File: config.mk
export PLATFORM = asap7
export DESIGN_NAME = nes_vga_scaler
export DESIGN_NICKNAME = d
export VERILOG_FILES = /design/src/rtl/nes_vga_pkg.sv /design/src/rtl/nes_palette_rom.sv /design/src/rtl/nes_vga_scaler.sv
export SDC_FILE = /design/constraint.sdc
export NUM_CORES = 1
export LEC_CHECK = 0
export BUFFER_PORTS_ARGS = -buffer_cell BUFx2_ASAP7_75t_R
export CORE_UTILIZATION = 64
export CORNER = BC
export CTS_CLUSTER_DIAMETER = 20
export DETAILED_ROUTE_END_ITERATION = 16
export HOLD_SLACK_MARGIN = 8.0
export PLACE_DENSITY_LB_ADDON = 0.05
export SYNTH_ARGS = -nofsm -noshare
export SYNTH_HDL_FRONTEND = slang
export SYNTH_SLANG_ARGS = --single-unit
File: constraint.sdc
# times in ps, capacitances in fF
create_clock -name clk -period 562 [get_ports clk]
set_clock_uncertainty 20 [all_clocks]
set_input_delay 56.2 -clock clk [delete_from_list [all_inputs] [get_ports clk]]
set_output_delay 56.2 -clock clk [all_outputs]
set_load 2 [all_outputs]
File: src/rtl/nes_vga_pkg.sv
// Shared constants, payload types and the NES master palette for the VGA scaler.
package nes_vga_pkg;

    localparam int unsigned NES_W  = 256;
    localparam int unsigned NES_H  = 240;
    localparam int unsigned VGA_W  = 640;
    localparam int unsigned VGA_H  = 2 * NES_H;

    localparam int unsigned IDX_W  = 6;
    localparam int unsigned CH_W   = 8;
    localparam int unsigned RGB_W  = 3 * CH_W;
    localparam int unsigned XCNT_W = 10;
    localparam int unsigned YCNT_W = 9;
    localparam int unsigned COL_W  = 8;
    localparam int unsigned ROW_W  = 8;
    localparam int unsigned PAL_N  = 64;

    typedef struct packed {
        logic [CH_W-1:0] r;
        logic [CH_W-1:0] g;
        logic [CH_W-1:0] b;
    } rgb_t;

    // One pipeline tap of the timing signals plus the window qualifier.
    typedef struct packed {
        logic hsync;
        logic vsync;
        logic blank_n;
        logic win;
    } tap_t;

    localparam tap_t TAP_IDLE = '{hsync: 1'b1, vsync: 1'b1, blank_n: 1'b0, win: 1'b0};

    // 2C02 master palette; the unused "black" slots are all zero.
    localparam logic [RGB_W-1:0] NES_PALETTE [PAL_N] = '{
        24'h7C7C7C, 24'h0000FC, 24'h0000BC, 24'h4428BC, 24'h940084, 24'hA80020, 24'hA81000, 24'h881400,
        24'h503000, 24'h007800, 24'h006800, 24'h005800, 24'h004058, 24'h000000, 24'h000000, 24'h000000,
        24'hBCBCBC, 24'h0078F8, 24'h0058F8, 24'h6844FC, 24'hD800CC, 24'hE40058, 24'hF83800, 24'hE45C10,
        24'hAC7C00, 24'h00B800, 24'h00A800, 24'h00A844, 24'h008888, 24'h000000, 24'h000000, 24'h000000,
        24'hF8F8F8, 24'h3CBCFC, 24'h6888FC, 24'h9878F8, 24'hF878F8, 24'hF85898, 24'hF87858, 24'hFCA044,
        24'hF8B800, 24'hB8F818, 24'h58D854, 24'h58F898, 24'h00E8D8, 24'h787878, 24'h000000, 24'h000000,
        24'hFCFCFC, 24'hA4E4FC, 24'hB8B8F8, 24'hD8B8F8, 24'hF8B8F8, 24'hF8A4C0, 24'hF0D0B0, 24'hFCE0A8,
        24'hF8D878, 24'hD8F878, 24'hB8F8B8, 24'hB8F8D8, 24'h00FCFC, 24'hF8D8F8, 24'h000000, 24'h000000
    };

endpackage

File: src/rtl/nes_palette_rom.sv
// Combinational 64x24 lookup of a 6-bit NES palette index to RGB.
module nes_palette_rom
    import nes_vga_pkg::*;
(
    input  logic [IDX_W-1:0] idx_i,
    output rgb_t             rgb_c_o
);

    assign rgb_c_o = rgb_t'(NES_PALETTE[idx_i]);

endmodule

File: src/rtl/nes_vga_scaler.sv
// 2x NES-to-VGA pixel stage: counts raster position, fetches the frame buffer,
// looks up the palette and re-times sync/blank so they line up with colour.
module nes_vga_scaler
    import nes_vga_pkg::*;
#(
    parameter int unsigned X_OFF      = (VGA_W - 2 * NES_W) / 2,
    parameter rgb_t        BORDER_RGB = 24'h000000,
    parameter int unsigned FB_AW      = 16
) (
    input  logic             clk,
    input  logic             rst_n,
    input  logic             hsync_in,
    input  logic             vsync_in,
    input  logic             blank_n_in,
    output logic             fb_rd_en,
    output logic [FB_AW-1:0] fb_addr,
    input  logic [IDX_W-1:0] fb_data,
    output logic [CH_W-1:0]  red,
    output logic [CH_W-1:0]  green,
    output logic [CH_W-1:0]  blue,
    output logic             hsync_out,
    output logic             vsync_out,
    output logic             blank_n_out
);

    localparam logic [XCNT_W-1:0] X_LO  = XCNT_W'(X_OFF);
    localparam logic [XCNT_W-1:0] X_HI  = XCNT_W'(X_OFF + 2 * NES_W);
    localparam logic [XCNT_W-1:0] X_MAX = '1;
    localparam logic [YCNT_W-1:0] Y_LIM = YCNT_W'(VGA_H);
    localparam logic [YCNT_W-1:0] Y_MAX = '1;

    logic [XCNT_W-1:0] x_cnt_q, x_cnt_d;
    logic [YCNT_W-1:0] y_cnt_q, y_cnt_d;
    logic              synced_q, synced_d;
    logic              vs_fall_c, bl_fall_c, win_c;

    tap_t              s1_q, s1_d;
    tap_t              s2_q;
    logic              fb_rd_en_q;
    logic [FB_AW-1:0]  fb_addr_q, fb_addr_d;

    rgb_t              pal_rgb_c;
    rgb_t              rgb_q, rgb_d;
    logic              hsync_q, vsync_q, blank_n_q;

    // Edges are taken against the stage-1 taps, which hold last cycle's inputs.
    always_comb begin : count_comb
        vs_fall_c = s1_q.vsync & ~vsync_in;
        bl_fall_c = s1_q.blank_n & ~blank_n_in;

        x_cnt_d = '0;
        if (blank_n_in) begin
            x_cnt_d = (x_cnt_q == X_MAX) ? x_cnt_q : x_cnt_q + XCNT_W'(1);
        end

        y_cnt_d = y_cnt_q;
        if (vs_fall_c) begin
            y_cnt_d = '0;
        end else if (bl_fall_c && (y_cnt_q != Y_MAX)) begin
            y_cnt_d = y_cnt_q + YCNT_W'(1);
        end

        synced_d = synced_q | vs_fall_c;
    end

    // Until the first vsync the row count is meaningless, so the window stays shut.
    assign win_c = synced_q & blank_n_in
                 & (x_cnt_q >= X_LO) & (x_cnt_q < X_HI)
                 & (y_cnt_q < Y_LIM);

    always_comb begin : fetch_comb
        s1_d      = '{hsync: hsync_in, vsync: vsync_in, blank_n: blank_n_in, win: win_c};
        fb_addr_d = fb_addr_q;
        if (win_c) begin
            fb_addr_d = FB_AW'({ROW_W'(y_cnt_q >> 1), COL_W'((x_cnt_q - X_LO) >> 1)});
        end
    end

    nes_palette_rom u_palette (
        .idx_i   (fb_data),
        .rgb_c_o (pal_rgb_c)
    );

    always_comb begin : colour_comb
        rgb_d = '0;
        if (s2_q.blank_n) begin
            rgb_d = s2_q.win ? pal_rgb_c : BORDER_RGB;
        end
    end

    always_ff @(posedge clk or negedge rst_n) begin : count_ff
        if (!rst_n) begin
            x_cnt_q  <= '0;
            y_cnt_q  <= '0;
            synced_q <= 1'b0;
        end else begin
            x_cnt_q  <= x_cnt_d;
            y_cnt_q  <= y_cnt_d;
            synced_q <= synced_d;
        end
    end

    always_ff @(posedge clk or negedge rst_n) begin : pipe_ff
        if (!rst_n) begin
            s1_q       <= TAP_IDLE;
            s2_q       <= TAP_IDLE;
            fb_rd_en_q <= 1'b0;
            fb_addr_q  <= '0;
        end else begin
            s1_q       <= s1_d;
            s2_q       <= s1_q;
            fb_rd_en_q <= win_c;
            fb_addr_q  <= fb_addr_d;
        end
    end

    always_ff @(posedge clk or negedge rst_n) begin : out_ff
        if (!rst_n) begin
            rgb_q     <= '0;
            hsync_q   <= 1'b1;
            vsync_q   <= 1'b1;
            blank_n_q <= 1'b0;
        end else begin
            rgb_q     <= rgb_d;
            hsync_q   <= s2_q.hsync;
            vsync_q   <= s2_q.vsync;
            blank_n_q <= s2_q.blank_n;
        end
    end

    assign fb_rd_en    = fb_rd_en_q;
    assign fb_addr     = fb_addr_q;
    assign red         = rgb_q.r;
    assign green       = rgb_q.g;
    assign blue        = rgb_q.b;
    assign hsync_out   = hsync_q;
    assign vsync_out   = vsync_q;
    assign blank_n_out = blank_n_q;

endmodule

==> flow_metrics.py, run 1 <==
metrics = {
    "setup_path": {
        "rr_endpoint": "fb_addr[5]",
        "crit_cells": 6,
        "worstPathArrival_ps": 282,
        "crit_type": "in2reg",
        "ff2ff_setup_slack_ps": 310,
        "rr_worst_depth": 6,
        "timing.rr.start": "y_cnt_q[5]",
        "path_cells": "BUFx2 -> INVx2 -> OR4x1 -> OA211x2 -> OR3x1 -> AOI21x1",
        "worstPathRequired_ps": 574,
        "crit_buf_inv": 2,
        "critPathMaxFanout": 46,
        "cp_slowest_cell": "INVx2",
        "cpLargestDelayFamily": "buffers and inverters",
        "end_kind": "flop",
        "start_kind": "input pin",
        "cp_slowest_stage_delay_ps": 61,
    },
    "synth": {
        "synth-seq-cells": 65,
        "synthAdderAreaFrac": 0,
        "synth_warnings": 1,
        "yosysTopAreaCell": "DFFASRHQNx1",
        "yosysTopAreaCellShare": 0.408,
        "avgSynthCellArea_um2": 0.132,
        "ys_seq_area_frac": 0.408,
        "syn_inst": 458,
        "synth_comb_area_leader": "compound AO/OA/AOI/OAI gates",
        "synth_cell_types": 37,
        "syn_area_um2": 60.4,
        "synth-simple-area-share": 0.230,
        "synthTopCellsByArea": "DFFASRHQNx1, OA21x2, NAND2x1",
        "synth_compound_area_frac": 0.241,
        "synthXorXnorAreaFrac": 0.0239,
    },
    "cts": {
        "clock-root-buffer": "BUFx2",
        "htreeDepth": 3,
        "cts_tree": "built",
        "cts_sinks": 65,
        "clk_latency_ps": 47,
        "cts.clk_slew.worst_paths_ps": 28,
        "cts_buffer_depth": 2,
        "postCtsSetupRepairBufs": 0,
        "cts_made_buffers": 9,
    },
    "drt": {
        "post_drt_wl_per_cell_um": 1.75,
        "first_pass_iters": 4,
        "viasPerCell": 6.92,
        "postRouteAntennaNets": 0,
        "drc": 0,
        "dr_total_vias": 4347,
        "wirelength_mm": 1.10,
        "drt_iter0_drc": 276,
    },
    "sta": {
        "fin_crit_ps": 269,
        "max_slew_margin": 0.271,
        "final_max_slew_viol_count": 0,
        "fmax_mhz": 3720,
        "setup_slack_ps": 293,
        "setup_viol": 0,
        "rsz0062_at_grt": "no",
        "fin_crit_sh": 0.479,
        "tns_ps": 0,
        "hold_viol_final": 0,
        "tightest_slew_ps": 233,
    },
    "outcome": {
        "status": "completed",
    },
    "global_route": {
        "grt_max_degree": 66,
        "track_usage": 0.101,
        "grt_pass1_wl_mm": 1.84,
        "grt_pass1_vias": 3999,
        "grt-ovfl-total": 0,
    },
    "min_path": {
        "hold_end": "hsync_out",
        "holdCritPathClass": "reg2reg",
        "min_from": "s2_q[3]",
        "hold_depth": 1,
    },
    "pwr": {
        "p_leak_nw": 33.3,
        "irDropWorstVdd_v": 0.00190,
        "power.density_nw_per_um2": 4880,
    },
    "floorplanning": {
        "core_area_um2": 91.3,
        "initial_core_util": 0.662,
        "die_w_um": 11.7,
        "die_y_um": 11.7,
        "fp.dieArea_um2": 137,
        "fp-row-count": 35,
        "io_pins": 55,
    },
    "finish": {
        "final_layout_size_suffix_gt1_frac": 0.324,
        "diodes": 0,
        "synthToLayoutAreaGrowth_pct": 12.6,
        "post-route-util": 0.745,
        "fillers": 496,
        "nNetsFinal": 564,
    },
    "place": {
        "hpwl_um": 760,
        "place_ws_ps": 254,
        "numPortBuffers": 48,
        "gp_congestion": 0.534,
    },
    "run": {
        "cap_viol_max_count": 0,
    },
}
metal layers:
metal / track usage / up-vias / wire, µm
M6: 0 / 0 / 0
M7: 0 / - / 0
M3: 0.214 / 282 / 586
M2: 0.223 / 2364 / 370
M4: 0.0285 / 37 / 108
M5: 0.0247 / 0 / 34
M1: - / 1664 / -
kinds of logic after synthesis:
family,Yosys count
other,2
DFF,65
AOI/OAI and AO/OA,130
xor gates and xnor gates,9
buffers and inverters,99
and+or+nand+nor,153
where the power goes:
group	switching, mW	total, mW	internal (mW)
clock	0.0731	0.115	0.0418
combinational	0.0480	0.0849	0.0368
sequential	0.00553	0.132	0.126
Yosys cell counts:
cell type    number
OR5x1             2
AO21x1           30
AO221x1           6
OAI21x1          13
BUFx2            37
TIELOx1           1
NOR2x1           21
DFFASRHQNx1      65
INVx1            55
OA22x2            1
OR2x2            13
BUFx6f            2
AO22x1            3
OR3x1            23
BUFx4f            1
AND3x2            1
OR3x2             1
XOR2x2            3
TIEHIx1           1
NOR3x1            1
AO32x1            5
OA222x2           1
BUFx3             2
NAND3x1           1
XNOR2x2           6
AND2x2           23
AOI211x1          7
OR2x6             1
OA21x2           32
AOI21x1           8
NAND2x1          36
INVx2             2
AND4x1            5
AND3x1           16
OA211x2          23
AO33x2            1
OR4x1             9
final cells by class:
| type | count | area [µm²] | share of cell area |
|---|---|---|---|
| multi-input cells | 292 | 29.9 | 0.440 |
| flip-flops and latches | 65 | 24.6 | 0.362 |
| repair buffers | 57 | 4.16 | 0.0611 |
| tie cells | 71 | 3.11 | 0.0456 |
| inverters | 57 | 2.52 | 0.0371 |
| well taps | 70 | 2.04 | 0.0300 |
| clock buffers | 10 | 0.889 | 0.0131 |
| clock inverters | 6 | 0.787 | 0.0116 |
layout by cell type, fill, tap and decap left out, types with 7 or more instances in the layout:
| cell type | Yosys | final |
|---|---|---|
| OA211x2 | 23 | 23 |
| OR3x1 | 23 | 23 |
| AND3x1 | 16 | 16 |
| OR2x2 | 13 | 13 |
| AOI21x1 | 8 | 8 |
| OR4x1 | 9 | 9 |
| AO21x1 | 30 | 30 |
| NOR2x1 | 21 | 21 |
| AND2x2 | 23 | 23 |
| BUFx2 | 37 | 66 |
| OAI21x1 | 13 | 13 |
| INVx1 | 55 | 55 |
| DFFASRHQNx1 | 65 | 65 |
| NAND2x1 | 36 | 36 |
| TIEHIx1 | 1 | 65 |
| AOI211x1 | 7 | 7 |
| OA21x2 | 32 | 32 |
state kept, by name, summed over array words and instances (netlist names):
signal       cells
s2_q             4
y_cnt_q          9
x_cnt_q         10
green            6
blue             6
red              6
fb_addr         16
blank_n_out      1
fb_rd_en         1
s1_q             3
vsync_out        1
synced_q         1
hsync_out        1
worst register-to-register path: stages (launching register included):
cell and delay (ps):
DFFASRHQNx1 65, OR2x6 26, NOR3x1 15, OR3x1 32, INVx2 43, AND2x2 27, AO21x1 11
repair_timing:
item,in CTS,in global routing
hold buffers,6,3
endpoints found under the hold margin,4,3
gates resized for setup,0,0
stage by stage:
step	cell area, µm²	total power, mW	cells	hold slack [ps]
4_1_cts	67.8	0.331	625	8.52
2_1_floorplan	63.5	0.204	527	10.4
3_3_place_gp	65.7	0.217	603	10.9
3_5_place_dp	65.7	0.218	603	11.3
6_report	68.1	0.332	628	8.31
5_1_grt	68.1	0.344	628	9.15
how the worst max path moves through the flow:
| stage | from | to |
|---|---|---|
| floorplan | fb_data[1] | blue[5] |
| finish | fb_data[2] | green[5] |
| global route | fb_data[2] | green[5] |
| global placement | fb_data[2] | green[5] |
| CTS | fb_data[2] | green[5] |
| detailed placement | fb_data[2] | green[5] |
No activity file was read; power rests on OpenSTA's default activity.
==> run 2, diff against run 1 <==
- CORE_UTILIZATION: 64 -> 59
- clock period: 562 -> 260 ps (I/O delays scaled with it)
==> run 2 against run 1 <==
Compared with the run above:
- final cell count up 5.6%
- power grew 130%
- first-iteration DRC count shrank 44%
- clock power rose to 2.5 times the previous value
- critical path type is now reg2reg
- critical endpoint is now y_cnt_q[8]
- highest routed layer unchanged
==> flow_metrics.py, run 2 (same netlist as run 1, synthesis figures left out) <==
metrics = {
    "place": {
        "hpwl_um": 867,
        "place_ws_ps": 29.8,
        "gp_congestion": 0.533,
        "numPortBuffers": 48,
    },
    "sta": {
        "hold_viol_final": 0,
        "setup_slack_ps": 24.4,
        "setup_viol": 0,
        "tightest_slew_ps": 103,
        "final_max_slew_viol_count": 0,
        "rsz0062_at_grt": "no",
        "max_slew_margin": 0.679,
        "fin_crit_sh": 0.906,
        "fin_crit_ps": 236,
        "whs_ps": 9.49,
        "fmax_mhz": 4250,
        "tns_ps": 0,
    },
    "setup_path": {
        "crit_type": "reg2reg",
        "worstPathArrival_ps": 248,
        "ff2ff_setup_slack_ps": 24,
        "rr_endpoint": "y_cnt_q[8]",
        "rr_worst_depth": 5,
        "timing.rr.start": "y_cnt_q[0]",
        "worstPathRequired_ps": 273,
        "critPathMaxFanout": 7,
        "end_kind": "flop",
        "start_kind": "flop",
    },
    "cts": {
        "postCtsSetupRepairBufs": 0,
        "cts.clk_slew.worst_paths_ps": 27,
        "cts_tree": "built",
        "cts_buffer_depth": 2,
        "clock-root-buffer": "BUFx2",
        "htreeDepth": 3,
        "cts_sinks": 65,
        "cts_made_buffers": 9,
        "clk_latency_ps": 46,
    },
    "drt": {
        "dr_total_vias": 4490,
        "drt_iter0_drc": 154,
        "viasPerCell": 6.77,
        "postRouteAntennaNets": 0,
        "post_drt_wl_per_cell_um": 1.83,
        "wirelength_mm": 1.22,
        "first_pass_iters": 4,
        "drc": 0,
    },
    "outcome": {
        "status": "completed",
    },
    "floorplanning": {
        "die_w_um": 12.1,
        "initial_core_util": 0.602,
        "core_area_um2": 100,
        "fp.dieArea_um2": 147,
        "io_pins": 55,
        "die_y_um": 12.1,
        "fp-row-count": 37,
    },
    "finish": {
        "post-route-util": 0.707,
        "nNetsFinal": 595,
        "largest_reg_flops": 16,
        "synthToLayoutAreaGrowth_pct": 17.4,
        "final_layout_size_suffix_gt1_frac": 0.360,
        "layout_commonest_cell": "BUFx2",
        "mostFrequentLayoutCells": "BUFx2, DFFASRHQNx1, TIEHIx1, INVx1, NAND2x1",
        "diodes": 0,
    },
    "global_route": {
        "track_usage": 0.103,
        "grt_pass1_wl_mm": 1.99,
        "grt_max_degree": 46,
        "grt_pass1_vias": 4148,
        "grt-ovfl-total": 0,
    },
    "pwr": {
        "irDropWorstVdd_v": 0.00437,
        "total_power_mw": 0.769,
        "p_leak_nw": 36.0,
        "clock_power_share": 0.376,
        "switching_share": 0.335,
        "p_int_mw": 0.512,
        "p_seq_frac": 0.369,
        "pwr-share-comb": 0.256,
        "power.density_nw_per_um2": 10800,
        "switchingPower_mw": 0.257,
    },
    "run": {
        "cap_viol_max_count": 0,
    },
    "min_path": {
        "holdCritPathClass": "in2async",
    },
}
-- run 2: cell types whose count changed in the layout (fill, tap and decap cells not counted) --
cell	delta
BUFx12	+2
BUFx2	+16
BUFx6f	+3
INVx4	-2
CKINVDCx5p33	-1
BUFx8	+1
BUFx3	+13
INVx5	-1
-- run 2: timing repair --
item                                   CTS  global route
endpoints found under the hold margin   57             0
hold buffers                            24             0
gates resized for setup                  0             0
-- run 2: worst max-delay path, cell delays in order (launching register included) --
cell         delay [ps]
DFFASRHQNx1          57
OR4x1                38
OR3x1                28
OR3x1                39
OR3x1                29
AOI21x1              10
-- run 2: power groups by stage --
stage | Sequential (mW) | Clock (mW) | Combinational (mW)
final | 0.283 | 0.289 | 0.197
after floorplan | 0.292 | 0 | 0.149
after detailed placement | 0.292 | 0 | 0.187
after CTS | 0.283 | 0.291 | 0.195
after global routing | 0.285 | 0.303 | 0.205
after global placement | 0.291 | 0 | 0.186
-- run 2: per-layer routing --
layer / routed length [µm] / GRT usage
M2: 419 / 0.231
M3: 634 / 0.216
M4: 131 / 0.0269
M5: 29 / 0.0272
M6: 0 / 0
M7: 0 / 0
-- run 2: through the flow --
stage	cell area, µm²	cells
global placement	67.4	623
finish	71.0	663
detailed placement	67.4	623
floorplan	63.5	527
global route	71.0	663
CTS	71.0	663
-- run 2: final cells by class --
cell class / instances / area (µm²)
clock buffers: 14 / 1.60
clock inverters: 2 / 0.190
fillers: 554 / 29.4
inverters: 57 / 2.52
multi-input cells: 292 / 29.9
flip-flops and latches: 65 / 24.6
well taps: 74 / 2.16
tie cells: 71 / 3.11
repair buffers: 88 / 6.82
-- run 2: worst max-delay path by stage --
stage | start | cells past startpoint | endpoint | slack, ps
after floorplan | y_cnt_q[1] | 6 | y_cnt_q[8] | 38
after global placement | y_cnt_q[0] | 5 | y_cnt_q[8] | 34
after detailed placement | y_cnt_q[0] | 5 | y_cnt_q[8] | 30
after CTS | y_cnt_q[0] | 5 | y_cnt_q[8] | 26
after global routing | y_cnt_q[0] | 5 | y_cnt_q[8] | 20
final | y_cnt_q[0] | 5 | y_cnt_q[8] | 24
==> run 3, diff against run 2 <==
- BUFFER_PORTS_ARGS: -buffer_cell BUFx2_ASAP7_75t_R -> not set
- CORE_UTILIZATION: 59 -> 64
- DONT_BUFFER_PORTS: not set -> 1
==> run 3 against run 2 <==
Compared with the run above:
- utilization rose by 2.9 points
- design area fell by 5.2%
- count of clock-buffer cells in the layout fell by 4
- final cell count fell by 6.8%
- register-to-register slack barely moved
- critical path depth rose by 2
- critical path type is now in2reg
- largest power group is now sequential cells
==> flow_metrics.py, run 3 (same netlist as run 1, synthesis figures left out) <==
metrics = {
    "floorplanning": {
        "die_y_um": 11.7,
        "core_area_um2": 91.3,
        "fp.dieArea_um2": 137,
        "fp-row-count": 35,
        "die_w_um": 11.7,
        "initial_core_util": 0.662,
        "io_pins": 55,
    },
    "finish": {
        "diodes": 0,
        "fin_cells": 618,
        "final_layout_size_suffix_gt1_frac": 0.312,
        "synthToLayoutAreaGrowth_pct": 11.2,
        "fillers": 495,
        "largest_reg_flops": 16,
        "nNetsFinal": 554,
        "mostFrequentLayoutCells": "DFFASRHQNx1, TIEHIx1, INVx1, BUFx2, NAND2x1",
        "multi_input_area_um2": 29.9,
        "final-seq-area_um2": 24.6,
    },
    "cts": {
        "cts_tree": "built",
        "clock-root-buffer": "BUFx2",
        "cts_buffer_depth": 2,
        "postCtsSetupRepairBufs": 0,
        "htreeDepth": 3,
        "cts_sinks": 65,
        "clk_latency_ps": 48,
        "cts_made_buffers": 9,
        "cts.clk_slew.worst_paths_ps": 29,
    },
    "place": {
        "gp_congestion": 0.527,
        "numPortBuffers": 0,
        "hpwl_um": 762,
        "dp.cells": 559,
    },
    "setup_path": {
        "worstPathArrival_ps": 268,
        "start_kind": "input pin",
        "critPathMaxFanout": 45,
        "end_kind": "flop",
        "crit_type": "in2reg",
        "worstPathRequired_ps": 272,
    },
    "drt": {
        "wirelength_mm": 1.15,
        "postRouteAntennaNets": 0,
        "dr_total_vias": 4408,
        "drc": 0,
        "m3_length_um": 603,
        "m4WireLength_um": 130,
        "first_pass_iters": 6,
        "m2Wirelength_um": 373,
        "drt_iter0_drc": 207,
        "post_drt_wl_per_cell_um": 1.86,
        "top_layer_used": "M5",
        "viasPerCell": 7.13,
    },
    "pwr": {
        "irDropWorstVdd_v": 0.00367,
        "p_leak_nw": 33.2,
        "power.density_nw_per_um2": 10500,
    },
    "sta": {
        "fin_crit_sh": 0.985,
        "tightest_slew_ps": 232,
        "hold_viol_final": 0,
        "rsz0062_at_grt": "no",
        "fmax_mhz": 3900,
        "setup_viol": 0,
        "tns_ps": 0,
        "fin_crit_ps": 256,
        "max_slew_margin": 0.274,
        "final_max_slew_viol_count": 0,
    },
    "global_route": {
        "grt-ovfl-total": 0,
        "grt_pass1_wl_mm": 1.88,
        "track_usage": 0.105,
        "grt_max_degree": 66,
        "grt_pass1_vias": 3925,
    },
    "outcome": {
        "status": "completed",
    },
    "run": {
        "cap_viol_max_count": 0,
    },
    "min_path": {
        "holdCritPathClass": "reg2reg",
    },
}
[run 3: per-stage QoR]
step                      hold WS, ps  total power [mW]   util  area, µm²  setup WS (ps)
after floorplan                 -19.8             0.440      -       63.5           38.0
after global placement          -10.5             0.423  0.686       62.6           32.5
after detailed placement        -9.69             0.425  0.686       62.6           29.1
after CTS                        8.34             0.704  0.735       67.2           12.6
after global routing             10.1             0.728  0.736       67.2           4.55
final                            8.61             0.704  0.736       67.2           3.78
[run 3: final cells by class]
class | instances | share of cell area
Timing Repair Buffer | 47 | 0.0527
Tie cell | 71 | 0.0462
Multi-Input combinational cell | 292 | 0.445
Tap cell | 70 | 0.0304
Sequential cell | 65 | 0.366
Clock inverter | 6 | 0.00867
Inverter | 57 | 0.0375
Clock buffer | 10 | 0.0132
[run 3: path summary, 6_finish.rpt]
check	slack [ps]	cells after the start	from	to
max reg2reg	24	5	y_cnt_q[1]	y_cnt_q[8]
min in group asynchronous	9	3	rst_n	green[6]
min	9	1	s1_q[2]	s2_q[2]
min reg2reg	9	1	s1_q[2]	s2_q[2]
max	4	7	fb_data[2]	green[5]
max in group asynchronous	118	3	rst_n	s1_q[2]
[run 3: critical path, cell delays in order]
cell	delay, ps
BUFx2	54
INVx2	59
OR4x1	38
OA211x2	26
OR3x1	26
AOI21x1	10
BUFx2	15
[run 3: per-layer routing]
layer,vias to the layer above,global-route usage
M2,2376,0.230
M4,53,0.0259
M5,0,0.0350
M7,-,0
M3,335,0.222
M6,0,0
M1,1644,-
[run 3: report_power, final]
part           switching, mW  leakage [nW]  total (mW)  internal [mW]
sequential            0.0115          7.02       0.285          0.273
clock                  0.154          1.08       0.245         0.0904
combinational          0.101          25.1       0.174         0.0728
total                  0.267          33.2       0.704          0.436
[run 3: repair_timing]
item | CTS | global route
gates resized for setup | 0 | 0
hold buffers | 42 | 1
endpoints found under the hold margin | 106 | 2
